<file path="config.mk">
export PLATFORM = asap7
export DESIGN_NAME = engine_timer_slave_flat
export DESIGN_NICKNAME = d
export VERILOG_FILES = /design/src/rtl/engine_timer_slave_if.sv /design/src/rtl/engine_timer_slave.sv /design/src/flat_wrapper.sv
export SDC_FILE = /design/constraint.sdc
export NUM_CORES = 1
export LEC_CHECK = 0
export BUFFER_PORTS_ARGS = -buffer_cell BUFx3_ASAP7_75t_R
export CORE_MARGIN = 1
export CORE_UTILIZATION = 58
export CORNER = TC
export DETAILED_ROUTE_END_ITERATION = 6
export GPL_ROUTABILITY_DRIVEN = 0
export PLACE_DENSITY = 0.82
export SLEW_MARGIN = 15
export SYNTH_ARGS = -nofsm -noshare
export SYNTH_HDL_FRONTEND = slang
export SYNTH_SLANG_ARGS = --single-unit
</file>
<file path="constraint.sdc">
# times in ps, capacitances in fF
create_clock -name clock -period 950 [get_ports clock]
set_input_delay 142.5 -clock clock [delete_from_list [all_inputs] [get_ports clock]]
set_output_delay 142.5 -clock clock [all_outputs]
set_load 1 [all_outputs]
</file>
<file path="src/rtl/engine_timer_slave_if.sv">
// Engine data/instruction bus as seen by a memory-mapped responder.
// The responder stalls the engine with waitrequest until the access completes.
interface engine_timer_slave_if #(
  parameter int WIDTHA = 3,
  parameter int WIDTHD = 32
);
  logic              chipselect;
  logic [WIDTHA-1:0] address;
  logic              read;
  logic              write;
  logic [WIDTHD-1:0] writedata;
  logic [WIDTHD-1:0] readdata;
  logic              waitrequest;

  modport master (
    output chipselect, address, read, write, writedata,
    input  readdata, waitrequest
  );

  modport slave (
    input  chipselect, address, read, write, writedata,
    output readdata, waitrequest
  );
endinterface

</file>
<file path="src/rtl/engine_timer_slave.sv">
// Bus responder with wait states, a down-counting interval timer and software interrupts.
// Define ENGINE_TIMER_SWIRQ_EN to build the SWIRQ pending register behind addresses 4/5.
module engine_timer_slave #(
  parameter int WIDTHA      = 3,
  parameter int WIDTHD      = 32,
  parameter int WAIT_STATES = 1
) (
  input  logic                 clock,
  input  logic                 clock_areset_n,
  engine_timer_slave_if.slave  bus,
  output logic [WIDTHD-1:0]    irq
);

  localparam logic [3:0]        WS  = 4'(WAIT_STATES);
  localparam logic [WIDTHD-1:0] ONE = WIDTHD'(1);

  localparam logic [WIDTHA-1:0] A_CTRL   = WIDTHA'(0);
  localparam logic [WIDTHA-1:0] A_LOAD   = WIDTHA'(1);
  localparam logic [WIDTHA-1:0] A_COUNT  = WIDTHA'(2);
  localparam logic [WIDTHA-1:0] A_STATUS = WIDTHA'(3);
  localparam logic [WIDTHA-1:0] A_SWSET  = WIDTHA'(4);
  localparam logic [WIDTHA-1:0] A_SWCLR  = WIDTHA'(5);

  logic [3:0]        wait_cnt;
  logic              acc;
  logic              stall;
  logic              wr_en;

  logic              ctrl_en, ctrl_reload, ctrl_irqen;
  logic              en_nxt, reload_nxt, irqen_nxt;
  logic [WIDTHD-1:0] load, load_nxt;
  logic [WIDTHD-1:0] count, count_nxt;
  logic              exp_flag, exp_nxt;
  logic [WIDTHD-1:0] pending, pending_nxt;
  logic [WIDTHD-1:0] rd_mux;
  logic [WIDTHD-1:0] irq_nxt;

  assign acc             = bus.chipselect & (bus.read | bus.write);
  assign stall           = acc & (wait_cnt != WS);
  assign bus.waitrequest = stall;
  // A write strobe wins when both strobes are high.
  assign wr_en           = acc & ~stall & bus.write;

  always_comb begin
    rd_mux = '0;
    case (bus.address)
      A_CTRL:   rd_mux = {{(WIDTHD-3){1'b0}}, ctrl_irqen, ctrl_reload, ctrl_en};
      A_LOAD:   rd_mux = load;
      A_COUNT:  rd_mux = count;
      A_STATUS: rd_mux = {{(WIDTHD-1){1'b0}}, exp_flag};
      A_SWSET:  rd_mux = pending;
      A_SWCLR:  rd_mux = pending;
      default:  rd_mux = '0;
    endcase
  end

  always_comb begin
    en_nxt     = ctrl_en;
    reload_nxt = ctrl_reload;
    irqen_nxt  = ctrl_irqen;
    load_nxt   = load;
    count_nxt  = count;
    exp_nxt    = exp_flag;

    if (ctrl_en) begin
      if (count != '0) begin
        count_nxt = count - ONE;
      end else if (ctrl_reload) begin
        count_nxt = load;
      end else begin
        en_nxt = 1'b0;
      end
    end

    // Bus writes override the timer's own update; the hardware EXP set overrides a clear.
    if (wr_en) begin
      case (bus.address)
        A_CTRL:   {irqen_nxt, reload_nxt, en_nxt} = bus.writedata[2:0];
        A_LOAD:   load_nxt = bus.writedata;
        A_COUNT:  count_nxt = bus.writedata;
        A_STATUS: if (bus.writedata[0]) exp_nxt = 1'b0;
        default:  ;
      endcase
    end

    if (ctrl_en && (count == '0)) begin
      exp_nxt = 1'b1;
    end
  end

`ifdef ENGINE_TIMER_SWIRQ_EN
  always_comb begin
    pending_nxt = pending;
    if (wr_en && (bus.address == A_SWSET)) begin
      pending_nxt = pending | bus.writedata;
    end else if (wr_en && (bus.address == A_SWCLR)) begin
      pending_nxt = pending & ~bus.writedata;
    end
  end

  always_ff @(posedge clock or negedge clock_areset_n) begin
    if (!clock_areset_n) begin
      pending <= '0;
    end else begin
      pending <= pending_nxt;
    end
  end
`else
  assign pending     = '0;
  assign pending_nxt = '0;
`endif

  assign irq_nxt = {pending_nxt[WIDTHD-1:1], pending_nxt[0] | (exp_nxt & irqen_nxt)};

  always_ff @(posedge clock or negedge clock_areset_n) begin
    if (!clock_areset_n) begin
      wait_cnt     <= '0;
      bus.readdata <= '0;
      irq          <= '0;
      ctrl_en      <= 1'b0;
      ctrl_reload  <= 1'b0;
      ctrl_irqen   <= 1'b0;
      load         <= '0;
      count        <= '0;
      exp_flag     <= 1'b0;
    end else begin
      wait_cnt <= stall ? (wait_cnt + 4'd1) : 4'd0;
      if (acc) begin
        bus.readdata <= rd_mux;
      end
      irq         <= irq_nxt;
      ctrl_en     <= en_nxt;
      ctrl_reload <= reload_nxt;
      ctrl_irqen  <= irqen_nxt;
      load        <= load_nxt;
      count       <= count_nxt;
      exp_flag    <= exp_nxt;
    end
  end

endmodule

</file>
<file path="src/flat_wrapper.sv">
// flat-port wrapper written by rule: the top's interface ports become plain ports
module engine_timer_slave_flat 
#(
  parameter int WIDTHA      = 3,
  parameter int WIDTHD      = 32,
  parameter int WAIT_STATES = 1
)
  (clock, clock_areset_n, irq, bus_chipselect, bus_address, bus_read, bus_write, bus_writedata, bus_readdata, bus_waitrequest);
  engine_timer_slave_if #(.WIDTHA(WIDTHA), .WIDTHD(WIDTHD)) bus_i ();
  input  logic clock;
  input  logic clock_areset_n;
  output logic [WIDTHD-1:0] irq;
  input wire logic [$bits(bus_i.chipselect)-1:0] bus_chipselect;
  input wire logic [$bits(bus_i.address)-1:0] bus_address;
  input wire logic [$bits(bus_i.read)-1:0] bus_read;
  input wire logic [$bits(bus_i.write)-1:0] bus_write;
  input wire logic [$bits(bus_i.writedata)-1:0] bus_writedata;
  output wire logic [$bits(bus_i.readdata)-1:0] bus_readdata;
  output wire logic [$bits(bus_i.waitrequest)-1:0] bus_waitrequest;
  assign bus_i.chipselect = bus_chipselect;
  assign bus_i.address = bus_address;
  assign bus_i.read = bus_read;
  assign bus_i.write = bus_write;
  assign bus_i.writedata = bus_writedata;
  assign bus_readdata = bus_i.readdata;
  assign bus_waitrequest = bus_i.waitrequest;
  engine_timer_slave #(.WIDTHA(WIDTHA), .WIDTHD(WIDTHD), .WAIT_STATES(WAIT_STATES)) u_core (.clock(clock), .clock_areset_n(clock_areset_n), .bus(bus_i), .irq(irq));
endmodule
</file>
## Yosys cells after proc, flatten, opt, wreduce, memory -nomap -nowiden

Cells that the tools add are included.

- $add $sub $neg: 2
- Bitwise operators: 7
- Eq/ne operators: 4
- Multiplexer cells: 18
- Reduce and logical (&&, ||, !) cells: 6

Operator list:

| cell | number |
|---|---|
| 32-bit 2-to-1 mux | 5 |
| 32-bit one-hot mux with 4 select lines | 1 |
| 32-bit zero test | 1 |
| 32-bit nonzero test | 1 |
| 32-bit by 1-bit subtractor with 32-bit output (second input constant) | 1 |
| 1-bit 2-to-1 mux | 11 |
| 3-bit by 2-bit equality test with 1-bit output (second input constant) | 2 |
| 1-bit AND | 5 |
| 4-bit by 1-bit adder with 4-bit output (second input constant) | 1 |
| 4-bit 2-to-1 mux | 1 |
| 4-bit by 1-bit inequality test with 1-bit output (second input constant) | 1 |
| 2-bit AND reduction | 2 |
| 3-bit by 1-bit equality test with 1-bit output (second input constant) | 1 |
| 3-bit zero test | 1 |
| 1-bit logical AND | 1 |
| 1-bit NOT | 1 |
| 1-bit bitwise OR | 1 |

- Word-level logic and storage cells: 46
- Output and inout port bits: 65
- Bits of input ports: 40
- Flip-flop bits (word level): 105

## Depth between registers and ports, before layout

Gate-level depths: netlist of the first run.

- Depth in word-level cells: 9
- Mapped depth: 8
- Depth with buffers taken out: 6

## Worst setup path after synthesis of the first run

OpenSTA, ideal clock, no wires.

- Kind: in2reg
- Start: input port bus_address[1]
- End: register u_core.count[9]
- Library setup time: 21.4 ps
- Stages: 8
- Data arrival time: 346.9 ps
- Required time: 928.6 ps
- Setup slack: 581.7 ps
- Path buffers: 3
- Cell sequence: BUFx2 > AND3x1 > BUFx2 > AO21x1 > AOI21x1 > BUFx3 > OA21x2 > AO221x1

- Word-level cells in the longest chain between the ends: 3

Ends and longest elaborated chain:

| item | line | source |
|---|---|---|
| start: declaration | flat_wrapper.sv:14 | `input wire logic [$bits(bus_i.address)-1:0] bus_address;` |
| 3-bit by 2-bit equality test with 1-bit output | engine_timer_slave.sv:77 | `case (bus.address)` |
| 32-bit 2-to-1 mux | engine_timer_slave.sv:77 |  |
| 32-bit 2-to-1 mux | engine_timer_slave.sv:76 | `if (wr_en) begin` |
| end signal: assignment | engine_timer_slave.sv:136 | `count <= count_nxt;` |
| end: declaration | engine_timer_slave.sv:32 | `logic [WIDTHD-1:0] count, count_nxt;` |

Every way passes these cells.
A chain may end at the register's enable or synchronous reset.

## Final worst setup path of the first run

- Start: input port bus_write
- End: output port bus_waitrequest

- Word-level cells in the longest chain between the ends: 3

Ends and longest elaborated chain:

| item | line | source |
|---|---|---|
| start: declaration | flat_wrapper.sv:16 | `input wire logic [$bits(bus_i.write)-1:0] bus_write;` |
| 1-bit bitwise OR | engine_timer_slave.sv:38 | `assign acc = bus.chipselect & (bus.read \| bus.write);` |
| 1-bit AND | engine_timer_slave.sv:38 |  |
| 1-bit AND | engine_timer_slave.sv:39 | `assign stall = acc & (wait_cnt != WS);` |
| end: declaration | flat_wrapper.sv:19 | `output wire logic [$bits(bus_i.waitrequest)-1:0] bus_waitrequest;` |

Every way passes these cells.

==> flow_summary.json, run 1 <==
{
  "grt_pass1_vias": 6583,
  "synth_seq_cells": 105,
  "clk-insertion-delay-late_ps": 68,
  "synth_top_area_share_pct": 42.2,
  "placed_cells": 906,
  "wl_m3_mm": 1.08,
  "grt_overflow": 0,
  "vias": 7025,
  "syn_area_sq_um": 94.2,
  "finalWirelength_mm": 2.10,
  "num_rows": 46,
  "synthCells": 674,
  "hp-start": "u_core.bus.readdata[29]",
  "layout-drive-gt1-share_pct": 27.6,
  "synthFlopType": "DFFASRHQNx1",
  "cts_setup_buffers": 0,
  "power.density_nw_per_um2": 4550,
  "run_status": "complete, no violations",
  "cts.path.max_buffers": 2,
  "hold_viol_final": 0,
  "p_clk_share_pct": 15.9,
  "maxSlewViolCount": 0,
  "slew_headroom_pct": 29.5,
  "ios": 105,
  "worst-path-max-fanout": 35,
  "yosysWarnings": 1,
  "numPortBuffers": 73,
  "maxCapViolCount": 0,
  "hold_buffers": 0,
  "nets": 865,
  "internal_power_mw": 0.303,
  "yosys-top-cells-count": "DFFASRHQNx1, INVx1, BUFx2",
  "track_usage_pct": 12.0,
  "via_per_inst": 7.62,
  "numCtsBuffers": 9,
  "pwr-share-comb_pct": 40.1,
  "yosysMostFrequentCell": "DFFASRHQNx1",
  "wl_m4_um": 285,
  "clock_skew_ps": 4.96,
  "hold_path_end": "u_core.bus.readdata[29]",
  "setup_tns_ps": 0,
  "cts_tree": "built",
  "hpwl_mm": 1.46,
  "crit_type": "in -> out",
  "h-tree-depth": 3,
  "arrival_ps": 300,
  "synth_cell_type_count": 39,
  "setup_violations": 0,
  "clock_sinks": 105,
  "rsz0062_at_grt": "no",
  "drt-m2-wl_um": 664,
  "fillers": 806,
  "die_h_um": 14.7,
  "ir_worst_vdd_uv": 1270,
  "cp.required_ps": 808,
  "multi_input_comb_area_sq_um": 45.3,
  "min_period_ps": 443,
  "firstDrtPassIters": 4,
  "syn_to_final_growth_pct": 12.0,
  "power.leakage_nw": 70.9,
  "fin_cells": 922,
  "core_area_sq_um": 158,
  "ant_nets": 0,
  "die-area_sq_um": 217,
  "post_cts_resized": 0,
  "rrSetupSlack_ps": 515,
  "rr_startpoint": "u_core.count[0]",
  "fp.dieW_um": 14.7,
  "ys_seq_area_share_pct": 42.2,
  "p_sw_share_pct": 37.0,
  "seq_area_sq_um": 39.8,
  "p_seq_share_pct": 43.9,
  "cts.clk_slew.worst_paths_ps": 28,
  "fin_crit_sh_pct": 46.6,
  "grt_pass1_wl_mm": 3.28,
  "synth_top_area_cell": "DFFASRHQNx1",
  "hp-class": "reg -> reg",
  "cp-start-kind": "primary input",
  "drcViolationCount": 0,
  "regToRegEndpoint": "u_core.count[11]",
  "p_switching_mw": 0.178,
  "cp-end-kind": "output pin",
  "synth_area_leaders": "DFFASRHQNx1, AOI21x1, AO21x1",
  "grt_max_degree": 56,
  "wire_per_inst_um": 2.27,
  "async_flop_share_pct": 100,
  "synth.avg_cell_area_sq_um": 0.140,
  "tightest_slew_ps": 226,
  "hold_depth": 1,
  "root_buffer": "BUFx4",
  "reg2regPathDepth": 6,
  "antenna_cells": 0,
  "drt-initial-drc-count": 244,
  "start_util_pct": 59.8,
  "max_freq_ghz": 2.26
}
==> cells in the final DEF (no fill, tap or decap), types with 14 or more instances in the layout <==
cell / Yosys / routed
DFFASRHQNx1: 105 / 105
OA21x2: 20 / 20
AND3x1: 25 / 25
AOI21x1: 42 / 42
TIEHIx1: 1 / 105
AO221x1: 18 / 18
NAND2x1: 27 / 27
OR3x1: 26 / 26
NOR2x1: 46 / 46
AO21x1: 53 / 53
OA211x2: 37 / 37
TIELOx1: 1 / 31
AND2x2: 17 / 17
INVx1: 69 / 69
XNOR2x2: 14 / 14
OR2x2: 25 / 25
BUFx3: 7 / 78
AND4x1: 22 / 22
OAI21x1: 14 / 14
==> worst max-delay path: stages <==
cell     delay (ps)
BUFx3            18
OAI21x1          12
BUFx3            65
NOR2x1           35
BUFx3            26
==> routing by layer <==
metal | share of wire (%) | GRT usage [%]
M2 | 32 | 26.2
M3 | 51 | 25.6
M4 | 14 | 3.78
M5 | 3.3 | 2.99
M6 | 0 | 0
M7 | 0 | 0
==> through the flow <==
step	hold slack (ps)	setup WS [ps]	cell area, sq um	utilization (%)	total power [mW]
finish	56.4	507	106	66.9	0.480
floorplan	56.0	582	100	-	0.374
global route	57.5	498	106	66.9	0.494
global placement	57.8	458	104	65.8	0.399
CTS	56.6	504	106	66.9	0.477
detailed placement	58.0	452	104	65.8	0.403
==> logic make-up after synthesis <==
group / count (synthesis) / share of synthesized area, %
and+or+nand+nor: 207 / 20.9
buffers and inverters: 142 / 9.59
DFF: 105 / 42.2
xor gates and xnor gates: 20 / 3.40
other: 2 / 0.0928
AOI/OAI and AO/OA: 198 / 23.8
==> power groups by stage <==
stage	logic (mW)	registers [mW]	clock network (mW)
6_report	0.193	0.211	0.0765
3_5_place_dp	0.190	0.213	0
5_1_grt	0.200	0.213	0.0801
4_1_cts	0.191	0.210	0.0765
3_3_place_gp	0.186	0.213	0
2_1_floorplan	0.175	0.199	0
==> how the worst max path moves through the flow <==
stage	start	endpoint	slack [ps]
after floorplan	bus_address[1]	u_core.count[9]	582
after global placement	bus_address[0]	u_core.count[18]	458
after detailed placement	bus_address[0]	u_core.count[18]	452
after CTS	bus_write	bus_waitrequest	504
after global routing	bus_write	bus_waitrequest	498
final	bus_write	bus_waitrequest	507
==> state kept, by name, summed over array words and instances, names as in the netlist <==
name,flops
u_core.load,32
u_core.wait_cnt,4
u_core.ctrl_en,1
u_core.irq,1
u_core.ctrl_reload,1
u_core.count,32
u_core.exp_flag,1
u_core.ctrl_irqen,1
u_core.bus.readdata,32
==> final cells by class <==
cell class,count,share of cell area (%)
clock inverter,1,0.0691
multi-input combinational,425,42.9
sequential,105,37.7
clock buffer,15,1.70
inverter,70,2.92
tap,92,2.54
timing repair buffer,78,6.47
tie,136,5.64
(Power assumes the default switching activity.)
==> inputs of run 2 (changes only) <==
- CORE_UTILIZATION: 58 -> 53
- PLACE_DENSITY: 0.82 -> 0.79
- clock period: 950 -> 370 ps (I/O delays scaled with it)
==> flow_summary.json, run 2 (synthesis gave the netlist of run 1 again) <==
{
  "run_status": "complete, no violations",
  "cts_setup_buffers": 0,
  "startpoint": "u_core.count[4]",
  "cp-start-kind": "register",
  "root_buffer": "BUFx4",
  "final_common_cell": "BUFx3",
  "cp.required_ps": 433,
  "setup_tns_ps": 0,
  "hold_viol_final": 0,
  "min_period_ps": 359,
  "ios": 105,
  "reg2regPathDepth": 7,
  "layout-drive-gt1-share_pct": 32.3,
  "power.density_nw_per_um2": 11500,
  "placed_cells": 945,
  "die-area_sq_um": 235,
  "die_h_um": 15.3,
  "wire_per_inst_um": 2.24,
  "finalWirelength_mm": 2.21,
  "start_util_pct": 53.6,
  "numCtsBuffers": 9,
  "maxSlewViolCount": 0,
  "hp-start": "bus_writedata[3]",
  "nets": 923,
  "tightest_slew_ps": 177,
  "cts.clk_slew.worst_paths_ps": 29,
  "ir_worst_vdd_uv": 3060,
  "numPortBuffers": 73,
  "setup_violations": 0,
  "drt-initial-drc-count": 280,
  "grt_max_degree": 65,
  "h-tree-depth": 3,
  "power.leakage_nw": 77.9,
  "grt_overflow": 0,
  "fin_crit_sh_pct": 97.0,
  "cts_tree": "built",
  "maxCapViolCount": 0,
  "dpl_cell_area_sq_um": 107,
  "num_rows": 49,
  "arrival_ps": 422,
  "ant_nets": 0,
  "mostFrequentLayoutCells": "BUFx3, DFFASRHQNx1, TIEHIx1",
  "fp.dieW_um": 15.3,
  "post_cts_resized": 0,
  "grt_pass1_wl_mm": 3.40,
  "clk-insertion-delay-late_ps": 68,
  "antenna_cells": 0,
  "vias": 7374,
  "drcViolationCount": 0,
  "syn_to_final_growth_pct": 17.1,
  "firstDrtPassIters": 6,
  "cp-end-kind": "register",
  "rsz0062_at_grt": "no",
  "slew_headroom_pct": 44.8,
  "clock_sinks": 105,
  "worst-path-max-fanout": 17,
  "via_per_inst": 7.48,
  "reg.largest.list": "u_core.bus.readdata x32, u_core.count x32, u_core.load x32",
  "clock_skew_ps": 4.82,
  "final_area_sq_um": 110,
  "hp-class": "in -> reg",
  "track_usage_pct": 11.6,
  "fin_cells": 986,
  "rr_startpoint": "u_core.count[4]",
  "max_freq_ghz": 2.79,
  "cts.path.max_buffers": 2,
  "finalPower_mw": 1.27,
  "hpwl_mm": 1.63,
  "hold_depth": 2,
  "grt_pass1_vias": 6757,
  "whs_ps": 4.01,
  "crit_type": "reg -> reg",
  "hold_buffers": 0,
  "core_area_sq_um": 176
}
-- run 2: changes by cell type in the layout (fill, tap and decap cells not counted) --
cell and delta:
BUFx3 +30, BUFx2 +26, BUFx6f +2, BUFx8 -1, INVx3 +1
-- run 2: through the flow --
| stage | util [%] | setup slack (ps) |
|---|---|---|
| final | 62.8 | 11.1 |
| after CTS | 61.8 | 18.2 |
| after detailed placement | 60.8 | 24.1 |
| after global routing | 62.8 | 4.02 |
| after global placement | 60.8 | 29.4 |
| after floorplan | - | 53.4 |
-- run 2: path summary, 6_finish.rpt --
check,end,slack [ps]
hold reg to reg,u_core.bus.readdata[21],56
setup reg to reg,u_core.count[25],11
hold / removal,u_core.load[3],4
setup / recovery,u_core.count[25],11
max in group asynchronous,u_core.load[7],242
min in group asynchronous,u_core.bus.readdata[25],13
-- run 2: layout make-up --
| cell class | count | area, sq um |
|---|---|---|
| Sequential cell | 105 | 39.8 |
| Tap cell | 98 | 2.86 |
| Inverter | 70 | 3.08 |
| Multi-Input combinational cell | 425 | 45.3 |
| Tie cell | 136 | 5.95 |
| Timing Repair Buffer | 136 | 11.8 |
| Fill cell | 925 | 65.4 |
| Clock buffer | 14 | 1.49 |
| Clock inverter | 2 | 0.146 |
-- run 2: where the power goes --
group          switching (mW)  internal, mW  total (mW)
Combinational           0.276         0.307       0.583
Clock                   0.107        0.0722       0.179
Sequential             0.0862         0.418       0.504
Total                   0.469         0.797        1.27
-- run 2: per-layer routing --
| metal | track usage (%) | up-vias | wire length [um] | share of wire (%) |
|---|---|---|---|---|
| M1 | - | 2600 | - | - |
| M4 | 2.98 | 111 | 294 | 13 |
| M5 | 4.57 | 0 | 109 | 4.9 |
| M3 | 23.6 | 670 | 1100 | 50 |
| M2 | 25.6 | 3993 | 702 | 32 |
| M6 | 0 | 0 | 0 | 0 |
| M7 | 0 | - | 0 | 0 |
-- run 2: critical path: stages, from the launching register on --
cell         delay, ps
DFFASRHQNx1         76
AND5x2              48
AND3x4              42
AND5x2              69
BUFx3               42
INVx2               12
AO21x1              21
OA211x2             36
